File: config.mk
export PLATFORM = asap7
export DESIGN_NAME = dp_tap_ir_core
export DESIGN_NICKNAME = d
export VERILOG_FILES = /design/src/rtl/dp_tap_pkg.sv /design/src/rtl/dp_tap_fsm.sv /design/src/rtl/dp_tap_ir_core.sv
export SDC_FILE = /design/constraint.sdc
export NUM_CORES = 1
export LEC_CHECK = 0
export ABC_AREA = 1
export BUFFER_PORTS_ARGS = -buffer_cell BUFx4_ASAP7_75t_R
export CELL_PAD_IN_SITES_DETAIL_PLACEMENT = 1
export CELL_PAD_IN_SITES_GLOBAL_PLACEMENT = 1
export CORE_MARGIN = 3
export CORE_UTILIZATION = 30
export CORNER = WC
export CTS_CLUSTER_SIZE = 30
export DETAILED_ROUTE_END_ITERATION = 16
export GPL_TIMING_DRIVEN = 0
export PLACE_DENSITY = 0.64
export REMOVE_ABC_BUFFERS = 1
export SYNTH_ARGS = -nofsm -noshare
export SYNTH_HDL_FRONTEND = slang
export SYNTH_HIERARCHICAL = 1
export SYNTH_MINIMUM_KEEP_SIZE = 0
export SYNTH_SLANG_ARGS = --single-unit
File: constraint.sdc
# times in ps, capacitances in fF
create_clock -name tck -period 610 [get_ports tck]
set_clock_uncertainty 5 [all_clocks]
set_input_delay 61 -clock tck [delete_from_list [all_inputs] [get_ports tck]]
set_output_delay 61 -clock tck [all_outputs]
set_load 0.5 [all_outputs]
File: src/rtl/dp_tap_pkg.sv
// Shared TAP definitions: IEEE 1149.1 state encoding and the next-state graph.
package dp_tap_pkg;

  typedef enum logic [3:0] {
    EX2_DR = 4'h0,
    EX1_DR = 4'h1,
    SH_DR  = 4'h2,
    PA_DR  = 4'h3,
    SEL_IR = 4'h4,
    UPD_DR = 4'h5,
    CAP_DR = 4'h6,
    SEL_DR = 4'h7,
    EX2_IR = 4'h8,
    EX1_IR = 4'h9,
    SH_IR  = 4'hA,
    PA_IR  = 4'hB,
    RTI    = 4'hC,
    UPD_IR = 4'hD,
    CAP_IR = 4'hE,
    TLR    = 4'hF
  } tap_state_t;

  function automatic tap_state_t tap_next(input tap_state_t state, input logic tms);
    tap_state_t nxt;
    case (state)
      TLR:    nxt = tms ? TLR    : RTI;
      RTI:    nxt = tms ? SEL_DR : RTI;
      SEL_DR: nxt = tms ? SEL_IR : CAP_DR;
      CAP_DR: nxt = tms ? EX1_DR : SH_DR;
      SH_DR:  nxt = tms ? EX1_DR : SH_DR;
      EX1_DR: nxt = tms ? UPD_DR : PA_DR;
      PA_DR:  nxt = tms ? EX2_DR : PA_DR;
      EX2_DR: nxt = tms ? UPD_DR : SH_DR;
      UPD_DR: nxt = tms ? SEL_DR : RTI;
      SEL_IR: nxt = tms ? TLR    : CAP_IR;
      CAP_IR: nxt = tms ? EX1_IR : SH_IR;
      SH_IR:  nxt = tms ? EX1_IR : SH_IR;
      EX1_IR: nxt = tms ? UPD_IR : PA_IR;
      PA_IR:  nxt = tms ? EX2_IR : PA_IR;
      EX2_IR: nxt = tms ? UPD_IR : SH_IR;
      UPD_IR: nxt = tms ? SEL_DR : RTI;
      default: nxt = TLR;
    endcase
    return nxt;
  endfunction

endpackage

File: src/rtl/dp_tap_fsm.sv
// TAP state register with combinational capture/shift/update strobe decode.
module dp_tap_fsm
  import dp_tap_pkg::*;
(
  input  logic       tck,
  input  logic       trst,
  input  logic       tms,
  output tap_state_t state,
  output logic       capture_dr,
  output logic       shift_dr,
  output logic       update_dr,
  output logic       capture_ir,
  output logic       shift_ir,
  output logic       update_ir
);

  tap_state_t state_nxt;

  always_ff @(posedge tck or posedge trst) begin
    if (trst) state <= TLR;
    else      state <= state_nxt;
  end

  always_comb begin
    state_nxt  = tap_next(state, tms);
    capture_dr = 1'b0;
    shift_dr   = 1'b0;
    update_dr  = 1'b0;
    capture_ir = 1'b0;
    shift_ir   = 1'b0;
    update_ir  = 1'b0;
    case (state)
      CAP_DR:  capture_dr = 1'b1;
      SH_DR:   shift_dr   = 1'b1;
      UPD_DR:  update_dr  = 1'b1;
      CAP_IR:  capture_ir = 1'b1;
      SH_IR:   shift_ir   = 1'b1;
      UPD_IR:  update_ir  = 1'b1;
      default: ;
    endcase
  end

endmodule

File: src/rtl/dp_tap_ir_core.sv
// TAP core: FSM, instruction register, BYPASS/IDCODE data registers,
// external DR select and a negedge-retimed TDO mux.
module dp_tap_ir_core
  import dp_tap_pkg::*;
#(
  parameter int              IR_W         = 4,
  parameter logic [31:0]     IDCODE       = 32'h1000_563D,
  parameter logic [IR_W-1:0] IDCODE_INSTR = IR_W'(4'hE),
  parameter int              N_EXT        = 2,
  parameter logic [IR_W-1:0] EXT_BASE     = IR_W'(4'h8)
) (
  input  logic             tck,
  input  logic             trst,
  input  logic             tms,
  input  logic             tdi,
  output logic             tdo,
  output logic             tdo_oe,
  output logic [3:0]       state_out,
  output logic             capture_dr,
  output logic             shift_dr,
  output logic             update_dr,
  output logic             capture_ir,
  output logic             shift_ir,
  output logic             update_ir,
  output logic [IR_W-1:0]  ir_out,
  output logic [N_EXT-1:0] ext_sel,
  input  logic [N_EXT-1:0] ext_tdo
);

  localparam logic [IR_W-1:0] IR_CAPTURE = IR_W'(2'b01);

  if (IR_W < 2) begin : g_bad_ir_w
    $error("IR_W must be at least 2");
  end
  if (IDCODE[0] != 1'b1) begin : g_bad_idcode
    $error("IDCODE bit 0 must be 1");
  end
  if ((int'(IDCODE_INSTR) >= int'(EXT_BASE)) &&
      (int'(IDCODE_INSTR) < int'(EXT_BASE) + N_EXT)) begin : g_bad_instr_ext
    $error("IDCODE_INSTR overlaps the external DR range");
  end
  if (IDCODE_INSTR == '1) begin : g_bad_instr_ones
    $error("IDCODE_INSTR must not be all-ones (reserved for BYPASS)");
  end
  if (int'(EXT_BASE) + N_EXT > (2 ** IR_W) - 1) begin : g_bad_ext_range
    $error("external DR range collides with the all-ones BYPASS code");
  end

  tap_state_t      state;
  logic [IR_W-1:0] ir_sr;
  logic            bypass_reg;
  logic [31:0]     idcode_sr;
  logic            sel_idcode;
  logic            sel_bypass;
  logic            dr_tdo;

  dp_tap_fsm u_fsm (
    .tck       (tck),
    .trst      (trst),
    .tms       (tms),
    .state     (state),
    .capture_dr(capture_dr),
    .shift_dr  (shift_dr),
    .update_dr (update_dr),
    .capture_ir(capture_ir),
    .shift_ir  (shift_ir),
    .update_ir (update_ir)
  );

  assign state_out = state;

  // Instruction decode: IDCODE wins, then the external window, else BYPASS.
  always_comb begin
    sel_idcode = (ir_out == IDCODE_INSTR);
    ext_sel    = '0;
    for (int k = 0; k < N_EXT; k++) begin
      if (!sel_idcode && (int'(ir_out) == int'(EXT_BASE) + k)) ext_sel[k] = 1'b1;
    end
    sel_bypass = !sel_idcode && (ext_sel == '0);
  end

  always_comb begin
    dr_tdo = bypass_reg;
    if (sel_idcode) dr_tdo = idcode_sr[0];
    for (int k = 0; k < N_EXT; k++) begin
      if (ext_sel[k]) dr_tdo = ext_tdo[k];
    end
  end

  // Instruction register: only UPD_IR or a move into TLR changes ir_out.
  always_ff @(posedge tck or posedge trst) begin
    if (trst) begin
      ir_sr  <= '0;
      ir_out <= IDCODE_INSTR;
    end else begin
      if (capture_ir)    ir_sr <= IR_CAPTURE;
      else if (shift_ir) ir_sr <= {tdi, ir_sr[IR_W-1:1]};
      if (tap_next(state, tms) == TLR) ir_out <= IDCODE_INSTR;
      else if (update_ir)              ir_out <= ir_sr;
    end
  end

  always_ff @(posedge tck or posedge trst) begin
    if (trst) begin
      bypass_reg <= 1'b0;
      idcode_sr  <= IDCODE;
    end else begin
      if (sel_bypass && capture_dr)    bypass_reg <= 1'b0;
      else if (sel_bypass && shift_dr) bypass_reg <= tdi;
      if (sel_idcode && capture_dr)    idcode_sr <= IDCODE;
      else if (sel_idcode && shift_dr) idcode_sr <= {tdi, idcode_sr[31:1]};
    end
  end

  // Falling-edge retime: the bit present after posedge n is driven at negedge n.
  always_ff @(negedge tck or posedge trst) begin
    if (trst) begin
      tdo    <= 1'b0;
      tdo_oe <= 1'b0;
    end else begin
      tdo_oe <= shift_ir || shift_dr;
      if (shift_ir)      tdo <= ir_sr[0];
      else if (shift_dr) tdo <= dr_tdo;
    end
  end

endmodule

File: asap7_excerpts/config.mk
# Some lines of asap7/config.mk
# The design's config.mk overrides what is set with ?=.
export DONT_USE_CELLS          = *x1p*_ASAP7* *xp*_ASAP7*
export DONT_USE_CELLS          += SDF* ICG*
export IO_PLACER_H             ?= M4
export IO_PLACER_V             ?= M5
export MIN_ROUTING_LAYER       ?= M2
export MIN_CLK_ROUTING_LAYER   ?= M4
export MAX_ROUTING_LAYER       ?= M7
File: asap7_excerpts/tech.lef
# Some lines of asap7/lef/asap7_tech_1x_201209.lef
LAYER M2
  TYPE ROUTING ;
  DIRECTION HORIZONTAL ;
  WIDTH 0.018 ;
  PITCH 0.045 0.036 ;
END M2
LAYER M3
  TYPE ROUTING ;
  DIRECTION VERTICAL ;
  PITCH 0.036 ;
  WIDTH 0.018 ;
END M3
LAYER M4
  TYPE ROUTING ;
  DIRECTION HORIZONTAL ;
  PITCH 0.048 ;
  WIDTH 0.024 ;
END M4
LAYER M5
  TYPE ROUTING ;
  DIRECTION VERTICAL ;
  PITCH 0.048 ;
  WIDTH 0.024 ;
END M5
LAYER M6
  TYPE ROUTING ;
  DIRECTION HORIZONTAL ;
  PITCH 0.064 ;
  WIDTH 0.032 ;
END M6
LAYER M7
  TYPE ROUTING ;
  DIRECTION VERTICAL ;
  PITCH 0.064 ;
  WIDTH 0.032 ;
  TYPE ROUTING ;
  DIRECTION VERTICAL ;
END M7
# Some lines of asap7/lef/asap7sc7p5t_28_R_1x_220121a.lef
SITE asap7sc7p5t
  CLASS CORE ;
  SIZE 0.054 BY 0.270 ;
END asap7sc7p5t
File: asap7_excerpts/setRC.tcl
# Some lines of asap7/setRC.tcl
# kohm/um and fF/um, for estimates until the routed wires are extracted.
set_layer_rc -layer M2 -resistance 4.62311E-02 -capacitance 1.84542E-01
set_layer_rc -layer M3 -resistance 3.63251E-02 -capacitance 1.53955E-01
set_layer_rc -layer M4 -resistance 2.03083E-02 -capacitance 1.89434E-01
set_layer_rc -layer M5 -resistance 1.93005E-02 -capacitance 1.71593E-01
set_layer_rc -layer M6 -resistance 1.18619E-02 -capacitance 1.76146E-01
set_layer_rc -layer M7 -resistance 1.25311E-02 -capacitance 1.47030E-01
set_wire_rc -signal -resistance 3.23151E-02 -capacitance 1.73323E-01
set_wire_rc -clock -resistance 5.13971E-02 -capacitance 1.44549E-01
File: asap7_excerpts/cells.lib
/* Parts of the Liberty data used for synthesis and timing (excerpt, values as in the source).
   Cells: for some kinds of gate, the type with the most total area after synthesis (run 1). All
   files have the units and conditions of the first. Everything else is left out. */
/* asap7/lib/NLDM/asap7sc7p5t_AO_RVT_SS_nldm_211120.lib.gz */
library (asap7sc7p5t_AO_RVT_SS_nldm_211120) {
  delay_model : table_lookup;
  capacitive_load_unit (1,ff);
  leakage_power_unit : "1pW";
  time_unit : "1ps";
  voltage_unit : "1V";
  nom_temperature : 100;
  nom_voltage : 0.63;
  operating_conditions (PVT_0P63V_100C) {
    process : 1;
    temperature : 100;
    voltage : 0.63;
  }
  cell (AOI21x1_ASAP7_75t_R) {
    area : 0.11664;
    leakage_power () {
      value : 1808.77;
    }
    pin (Y) {
      direction : output;
      function : "(!A1 * !B) + (!A2 * !B)";
      max_capacitance : 23.04;
    }
    pin (A1) {
      direction : input;
      capacitance : 1.02945;
    }
    pin (A2) {
      direction : input;
      capacitance : 0.885352;
    }
    pin (B) {
      direction : input;
      capacitance : 1.06635;
    }
  }
}
/* asap7/lib/NLDM/asap7sc7p5t_INVBUF_RVT_SS_nldm_220122.lib.gz */
library (asap7sc7p5t_INVBUF_RVT_SS_nldm_211120) {
  cell (INVx1_ASAP7_75t_R) {
    area : 0.04374;
    leakage_power () {
      value : 707.158;
    }
    pin (Y) {
      direction : output;
      function : "!A";
      max_capacitance : 46.08;
    }
    pin (A) {
      direction : input;
      capacitance : 0.578766;
    }
  }
}
/* asap7/lib/NLDM/asap7sc7p5t_OA_RVT_SS_nldm_211120.lib.gz */
library (asap7sc7p5t_OA_RVT_SS_nldm_211120) {
  cell (OA21x2_ASAP7_75t_R) {
    area : 0.10206;
    leakage_power () {
      value : 2495.68;
    }
    pin (Y) {
      direction : output;
      function : "(A1 * B) + (A2 * B)";
      max_capacitance : 92.16;
    }
    pin (A1) {
      direction : input;
      capacitance : 0.513005;
    }
    pin (A2) {
      direction : input;
      capacitance : 0.542924;
    }
    pin (B) {
      direction : input;
      capacitance : 0.531608;
    }
  }
}
/* asap7/lib/NLDM/asap7sc7p5t_SEQ_RVT_SS_nldm_220123.lib */
library (asap7sc7p5t_SEQ_RVT_SS_nldm_220123) {
  cell (DFFASRHQNx1_ASAP7_75t_R) {
    area : 0.37908;
    leakage_power () {
      value : 4004.39;
    }
    pin (QN) {
      direction : output;
      function : "IQN";
      max_capacitance : 46.08;
    }
    pin (CLK) {
      direction : input;
      capacitance : 0.433982;
    }
    pin (D) {
      direction : input;
      capacitance : 0.527811;
    }
    pin (RESETN) {
      direction : input;
      capacitance : 0.704025;
    }
    pin (SETN) {
      direction : input;
      capacitance : 1.02641;
    }
    ff (IQN,IQNN) {
      clear : "!SETN";
      clocked_on : "CLK";
      next_state : "!D";
      preset : "!RESETN";
    }
  }
}
/* asap7/lib/NLDM/asap7sc7p5t_SIMPLE_RVT_SS_nldm_211120.lib.gz */
library (asap7sc7p5t_SIMPLE_RVT_SS_nldm_211120) {
  cell (AND3x1_ASAP7_75t_R) {
    area : 0.08748;
    leakage_power () {
      value : 1507.8;
    }
    pin (Y) {
      direction : output;
      function : "(A * B * C)";
      max_capacitance : 46.08;
    }
    pin (A) {
      direction : input;
      capacitance : 0.548668;
    }
    pin (B) {
      direction : input;
      capacitance : 0.511133;
    }
    pin (C) {
      direction : input;
      capacitance : 0.510343;
    }
  }
}
# == Word-level counts from Yosys, hierarchy flattened ==
# Cells that the tools add are included.
# W data, S select, Z words.
# totals
in_bits,6
regBits,47
output_inout_bits,18
wordCells,79
# op_classes
mux,34
eq_ne,19
n_reduce_logical,19
# ops
operator,n
$mux W32,2
$eq A4 B4 Y1 const B,12
$pmux W4 S12,1
$mux W4,5
$eq A4 B3 Y1 const B,4
$mux W1,16
$mux W2,6
$mux W3,4
$reduce_bool A2 Y1,5
$eq A4 B2 Y1 const B,2
$logic_and A1 B1 Y1,7
$eq A4 B1 Y1 const B,1
$logic_not A4 Y1,1
$reduce_or A2 Y1,2
$reduce_or A3 Y1,1
$logic_not A2 Y1,1
$logic_not A1 Y1,1
$logic_or A1 B1 Y1,1

# == Depth between registers and ports, before layout ==
# Gate-level depths: netlist (run 1).
# logic_depth
ltp_word,9
mapped_depth,9
mapped_depth_nobuf,8

# == Modules after synthesis ==
# Netlist (run 1), hierarchy kept.
# modules_own_cells
mod,area_per_inst_um2,instances,seq_area_each_um2,cells_per_inst
dp_tap_ir_core,30.239,1,16.300,191
dp_tap_fsm,6.226,1,1.516,43

# == Use of the excerpt's cells after synthesis (run 1) ==
# synth_cells_by_type
lib_cell,n,area_um2
DFFASRHQNx1,47,17.817
AOI21x1,33,3.849
OA21x2,22,2.245
AND3x1,19,1.662
INVx1,24,1.050
types not in the excerpt (21),89,9.842
all cells,234,36.465

==> impl_metrics.toml, run 1 <==
[outcome]
run_status = "finished, violations left"
violations = "setup timing"

[route]
drt_iter0_markers = 98
totalWireLength_um = 656
viasPerCell = 5.611
avgRoutedWirePerCell_um = 1.657
remaining_drc_errors = 0
dr.pass1.iters = 2
via_count = 2222
antenna_left = 0

[synth]
ys.flop_type = "DFFASRHQNx1"
ys_ff_latch = 47
synth_area_leaders = "DFFASRHQNx1, AOI21x1, OA21x2"
ys_types = 26
synth_largest_area_cell = "DFFASRHQNx1"
yosysTopAreaCellShare = 0.4886
async_reset_ff_frac = 1.000
syn_avg_cell_area_um2 = 0.1558
synth.yosys.seq_area_share = 0.4886
syn_area_um2 = 36.47
synthCells = 234
synth.yosys.warnings = 33

[flow_run]
max_cap_violations = 0

[min_path]
min_path_type = "input port to flop"
worstHoldPathCells = 2

[grt]
grt_first_pass_wirelength_mm = 1.086
grt_use_total = 0.02867
grt_max_degree = 35
grt_pass1_vias = 2150
overflow = 0

[clock_tree]
worstSkewPairLatency_ps = 104
clock_path_buffers = 2
htreeDepth = 2
tritoncts = "done"
cts_made_buffers = 5
clkSinkCount = 47
clkSlewWorstSetupHoldPaths_ps = 39
clockRootBuffer = "BUFx4"

[setup_path]
rr_worst_depth = 6
cp_slowest_cell = "DFFASRHQNx1"
path_depth = 2
cp-end-kind = "primary output"
critical_path.top_delay_family = "flip-flops"
cp.arrival_ps = 560
crit_type = "flop to primary output"
path_max_fanout = 2
crit_chain = "INVx1 -> BUFx4f"
startpoint_type = "flop"
cpPeakStageDelay_ps = 93
worstPathRequired_ps = 544
path_buf_inv = 2

[sta]
finalSetupViolCount = 2
hold_viol_final = 0
tightest_slew_ps = 122.5
maxSlewViolCount = 0
worst_slack_ps = -15.85
relSlewSlack = 0.6170
timing.setup.tns_ps = -19.41
rsz0062_at_grt = "yes"
timing.hold.ws_ps = 3.422

[power_and_ir_drop]
p_per_area_mw_per_mm2 = 8094
p_leak_nw = 449.7
peakVddDrop_mv = 2.532

[cells_and_area]
n_antenna_cell = 0
most-common-layout-cells = "DFFASRHQNx1, TIEHIx1, AOI21x1"
regMostFlops = "idcode_sr"
area_growth_pct = 21.95
drive_gt1_frac = 0.3302
fin_nets = 324
largest_reg_flops = 32

[floorplan]
initial_core_util = 0.3159
dieWidth_um = 17.02
die_h_um = 17.02
core_um2 = 115.4
io_pins = 24
rows = 39
die-area_um2 = 289.8

[placed_design]
dp_hpwl_um = 466.5
routabilityCongestion = 0.5229
port_buffers = 23
## power by group
group,internal [W],switching (W)
registers,0.000125,0.0000277
logic,0.0000816,0.0000878
clock network,0.0000133,0.0000240
## logic make-up after synthesis
group / after synthesis / synth area share
buffers and inverters: 43 / 0.09476
other: 2 / 0.002399
DFF: 47 / 0.4886
and+or+nand+nor: 66 / 0.1879
AOI/OAI and AO/OA: 76 / 0.2263
## through the flow
stage / power (W) / instance area, µm² / instances / worst slack [ps] / utilization
2_1_floorplan: 0.0002741 / 36.57 / 265 / -111.5 / -
3_5_place_dp: 0.0003113 / 41.82 / 369 / -213.4 / 0.3623
4_1_cts: 0.0003635 / 44.32 / 394 / -19.69 / 0.3840
3_3_place_gp: 0.0003083 / 41.19 / 366 / -211.0 / 0.3568
6_report: 0.0003599 / 44.47 / 396 / -15.85 / 0.3852
5_1_grt: 0.0003778 / 44.47 / 396 / -33.23 / 0.3852
## timing repair
item                                    CTS  global route
endpoints found under the setup margin   38             3
hold buffers                              1             1
hold endpoints to repair                  5             1
resized for setup                        17             0
setup buffers                            16             1
cloned                                    0             0
pin swaps                                 2             1
## Yosys cell counts, drive strengths merged, types with 2 or more instances
library cell / n
AND3: 20
DFFASRHQN: 47
NAND2: 15
INV: 29
NOR2: 18
AND2: 7
TIEHI: 2
AO21: 12
BUF: 14
AOI21: 33
OA21: 22
NAND3: 5
OAI21: 7
## cell type report
type / instances / area, µm²
Clock buffer: 5 / 0.5103
Clock inverter: 4 / 0.2479
Fill cell: 709 / 70.96
Inverter: 28 / 1.677
Multi-Input combinational cell: 142 / 15.41
Sequential cell: 47 / 17.82
Tap cell: 78 / 2.274
Tie cell: 47 / 2.056
Timing Repair Buffer: 45 / 4.476
## per-layer routing
layer | up-vias | wire length, µm | global-route usage
M1 | 881 | - | -
M2 | 1253 | 274 | 0.06429
M3 | 69 | 330 | 0.05757
M4 | 19 | 33 | 0.007203
M5 | 0 | 18 | 0.009797
M6 | 0 | 0 | 0
M7 | - | 0 | 0
## worst reg2reg max path, stage delays in order, from the launching register on
cell	delay (ps)
DFFASRHQNx1	106
BUFx3	52
AND3x2	42
INVx2	21
NAND2x2	15
OA22x2	39
OAI21x1	12
## final timing paths
kind	slack, ps	end	from
min reg2reg	77	idcode_sr[22]	idcode_sr[22]
max in group asynchronous	178	tdo	trst
max reg2reg	5	tdo	u_fsm/state[3]
min	3	u_fsm/state[3]	tms
min in group asynchronous	28	idcode_sr[28]	trst
max	-16	tdo	tdo
Power figures use the tool's default switching activity.
==> run 2: changes to the inputs <==
Settings changed: RECOVER_POWER set to 50.
==> impl_metrics.toml, run 2 (synthesis gave the netlist of run 1 again) <==
[outcome]
run_status = "finished, violations left"
violations = "setup timing"

[sta]
hold_viol_final = 0
worst_slack_ps = -15.93
timing.setup.tns_ps = -19.56
rsz0062_at_grt = "yes"
maxSlewViolCount = 0
relSlewSlack = 0.6038
finalSetupViolCount = 2
tightest_slew_ps = 126.8
timing.hold.ws_ps = 3.083

[clock_tree]
worstSkewPairLatency_ps = 104
clkSinkCount = 47
tritoncts = "done"
clkSlewWorstSetupHoldPaths_ps = 39
cts_made_buffers = 5
clock_path_buffers = 2
clockRootBuffer = "BUFx4"
htreeDepth = 2

[setup_path]
worstPathRequired_ps = 544
startpoint_type = "flop"
rr_worst_depth = 7
crit_type = "flop to primary output"
path_max_fanout = 2
worstReg2RegStart = "u_fsm/state[0]"
cp.arrival_ps = 560
rr_endpoint = "tdo"
reg2reg_slack_ps = 5
cp-end-kind = "primary output"

[power_and_ir_drop]
intPower_w = 0.0002194
p_per_area_mw_per_mm2 = 8150
p_switching_w = 0.0001392
p_seq_frac = 0.426
p_leak_nw = 439.4
p_sw_frac = 0.3878
clkPwrFrac = 0.104
pwr-share-comb = 0.471
peakVddDrop_mv = 2.531

[route]
dr.pass1.iters = 2
antenna_left = 0
totalWireLength_um = 658
avgRoutedWirePerCell_um = 1.662
via_count = 2209
drt_iter0_markers = 94
remaining_drc_errors = 0
viasPerCell = 5.578

[cells_and_area]
area_growth_pct = 20.83
fin_nets = 324
drive_gt1_frac = 0.3270
largest_reg_flops = 32
most-common-layout-cells = "DFFASRHQNx1, TIEHIx1, AOI21x1"
n_antenna_cell = 0
regMostFlops = "idcode_sr"
final_cells = 396

[grt]
overflow = 0
grt_first_pass_wirelength_mm = 1.086
grt_pass1_vias = 2150
grt_use_total = 0.02867
grt_max_degree = 35

[placed_design]
port_buffers = 23
dp_hpwl_um = 466.5
routabilityCongestion = 0.5229
placed_cells = 369
pre_cts_slack_ps = -213.4

[floorplan]
io_pins = 24
core_um2 = 115.4
rows = 39
initial_core_util = 0.3159
die_h_um = 17.02
dieWidth_um = 17.02
die-area_um2 = 289.8

[min_path]
min_path_type = "input port to flop"
hold_start = "tms"
hold_end = "u_fsm/state[3]"
worstHoldPathCells = 2

[flow_run]
max_cap_violations = 0
## run 2: power by group through the flow
stage | registers, W | logic, W | clock network, W
final | 0.000153 | 0.000169 | 0.0000373
after global routing | 0.000156 | 0.000180 | 0.0000408
after CTS | 0.000153 | 0.000172 | 0.0000383
after detailed placement | 0.000166 | 0.000144 | 0.000000848
after global placement | 0.000166 | 0.000141 | 0.000000848
after floorplan | 0.000161 | 0.000112 | 0.000000848
## run 2: final cells by class
class	count	area, µm²
clock buffer	5	0.5103
clock inverter	4	0.2479
fill	712	71.37
inverter	28	1.662
multi-input combinational	142	15.41
sequential	47	17.82
tap	78	2.274
tie	47	2.056
timing repair buffer	45	4.082
## run 2: worst max path at each step
stage / slack [ps] / cells after the start / end / startpoint
2_1_floorplan: -111 / 6 / tdo / u_fsm/state[1]
3_3_place_gp: -211 / 7 / idcode_sr[26] / u_fsm/state[1]
3_5_place_dp: -213 / 7 / idcode_sr[28] / u_fsm/state[1]
4_1_cts: -20 / 2 / tdo / tdo
5_1_grt: -33 / 2 / tdo / tdo
6_report: -16 / 2 / tdo / tdo
## run 2: repair_timing
| item | 4_1_cts | 5_1_grt |
|---|---|---|
| gates resized for setup | 17 | 0 |
| setup buffers | 16 | 1 |
| gates cloned | 0 | 0 |
| endpoints found under the hold margin | 5 | 1 |
| pin swaps | 2 | 1 |
| endpoints found under the setup margin | 38 | 3 |
| hold buffers | 1 | 1 |
## run 2: routing by layer
layer  GRT usage  wire length (µm)  vias to the layer above
M6             0                 0                        0
M7             0                 0                        -
M1             -                 -                      881
M2       0.06429               273                     1236
M5      0.009797                18                        0
M3       0.05757               332                       73
M4      0.007203                34                       19
## run 2: per-stage QoR
step	instance area (µm²)	total power [W]	utilization
5_1_grt	44.06	0.0003770	0.3817
3_3_place_gp	41.19	0.0003083	0.3568
6_report	44.06	0.0003591	0.3817
2_1_floorplan	36.57	0.0002741	-
4_1_cts	44.32	0.0003635	0.3840
3_5_place_dp	41.82	0.0003113	0.3623
## run 2: critical path, stage by stage (launching register included)
cell	delay, ps
DFFASRHQNx1	93
INVx1	24
BUFx4f	27
==> run 3: changes to the inputs <==
Settings changed: CORE_ASPECT_RATIO set to 1.2, GPL_TIMING_DRIVEN 0 to not set.
==> impl_metrics.toml, run 3 (synthesis gave the netlist of run 1 again) <==
[floorplan]
initial_core_util = 0.3144
die_h_um = 18.08
dieWidth_um = 16.06
io_pins = 24
core_um2 = 116.0
die-area_um2 = 290.4
rows = 43

[placed_design]
dp_hpwl_um = 522.8
port_buffers = 23
placed_cells = 398
routabilityCongestion = 0.4954

[cells_and_area]
most-common-layout-cells = "DFFASRHQNx1, TIEHIx1, AOI21x1"
regMostFlops = "idcode_sr"
largest_reg_flops = 32
fin_util = 0.3789
n_antenna_cell = 0
drive_gt1_frac = 0.3053
final_cells = 407
area_growth_pct = 20.51
fin_nets = 327

[sta]
finalSetupViolCount = 2
rsz0062_at_grt = "yes"
maxSlewViolCount = 0
relSlewSlack = 0.2888
timing.setup.tns_ps = -20.89
worst_slack_ps = -17.96
tightest_slew_ps = 227.6
hold_viol_final = 0

[setup_path]
path_max_fanout = 2
reg2reg_slack_ps = 7
worstReg2RegStart = "ir_out[2]"
crit_type = "flop to primary output"
rr_worst_depth = 6
cp-end-kind = "primary output"
rr_endpoint = "tdo"
startpoint_type = "flop"
cp.arrival_ps = 562
worstPathRequired_ps = 544

[grt]
grt_use_total = 0.02992
grt_first_pass_wirelength_mm = 1.134
grt_pass1_vias = 2216
overflow = 0
grt_max_degree = 35

[clock_tree]
cts_setup_buffers = 0
htreeDepth = 2
clockRootBuffer = "BUFx4"
clkSinkCount = 47
clock_path_buffers = 2
clkSlewWorstSetupHoldPaths_ps = 39
worstSkewPairLatency_ps = 102
tritoncts = "done"
cts_made_buffers = 5

[min_path]
hold_end = "u_fsm/state[3]"
worstHoldPathCells = 2
hold_start = "tms"
min_path_type = "input port to flop"

[route]
via_count = 2248
viasPerCell = 5.523
dr.pass1.iters = 2
avgRoutedWirePerCell_um = 1.693
remaining_drc_errors = 0
antenna_left = 0
drt_iter0_markers = 37
totalWireLength_um = 689

[flow_run]
max_cap_violations = 0

[outcome]
violations = "setup timing"
run_status = "finished, violations left"

[power_and_ir_drop]
p_leak_nw = 433.8
peakVddDrop_mv = 2.291
p_per_area_mw_per_mm2 = 8154
finalPower_w = 0.0003583
## run 3: power by group
part,internal [W],switching (W),leakage [nW],total (W)
clock,0.0000173,0.0000230,14.0,0.0000403
combinational,0.0000789,0.0000850,306,0.000164
sequential,0.000125,0.0000285,114,0.000154
total,0.000221,0.000137,434,0.000358
## run 3: layout make-up
class,count,area (µm²)
Multi-Input combinational cell,142,14.93
Clock buffer,6,0.6853
Sequential cell,47,17.82
Timing Repair Buffer,48,4.199
Tie cell,47,2.056
Inverter,28,1.560
Clock inverter,3,0.1895
Fill cell,692,72.04
Tap cell,86,2.508
## run 3: critical path: stages (launching register included)
cell	delay, ps
DFFASRHQNx1	96
INVx1	24
BUFx4f	27
## run 3: how the worst max path moves through the flow
stage / startpoint / to / cells after the start / slack [ps]
3_5_place_dp: u_fsm/state[0] / tdo / 7 / -9
3_3_place_gp: ir_out[2] / tdo / 6 / -4
2_1_floorplan: u_fsm/state[1] / tdo / 6 / -111
5_1_grt: tdo / tdo / 2 / -29
4_1_cts: tdo / tdo / 2 / -21
6_report: tdo / tdo / 2 / -18
## run 3: through the flow
stage	hold slack, ps	setup WS (ps)	cell area, µm²
2_1_floorplan	46.67	-111.5	36.57
3_3_place_gp	77.14	-3.570	43.19
3_5_place_dp	78.65	-8.582	43.19
4_1_cts	2.359	-20.78	44.12
5_1_grt	0.2019	-28.53	43.94
6_report	5.797	-17.96	43.94
## run 3: what timing repair did
action                                 in CTS  in global routing
gates resized for setup                     2                  1
setup endpoints to repair                   2                  3
gates cloned                                0                  0
endpoints found under the hold margin       4                  0
hold buffers                                1                  0
## run 3: layer usage
layer	GRT usage	wire (µm)	vias up
M4	0.01809	62	16
M5	0.008483	18	0
M1	-	-	887
M6	0	0	0
M7	0	0	-
M2	0.06076	270	1292
M3	0.05860	337	53
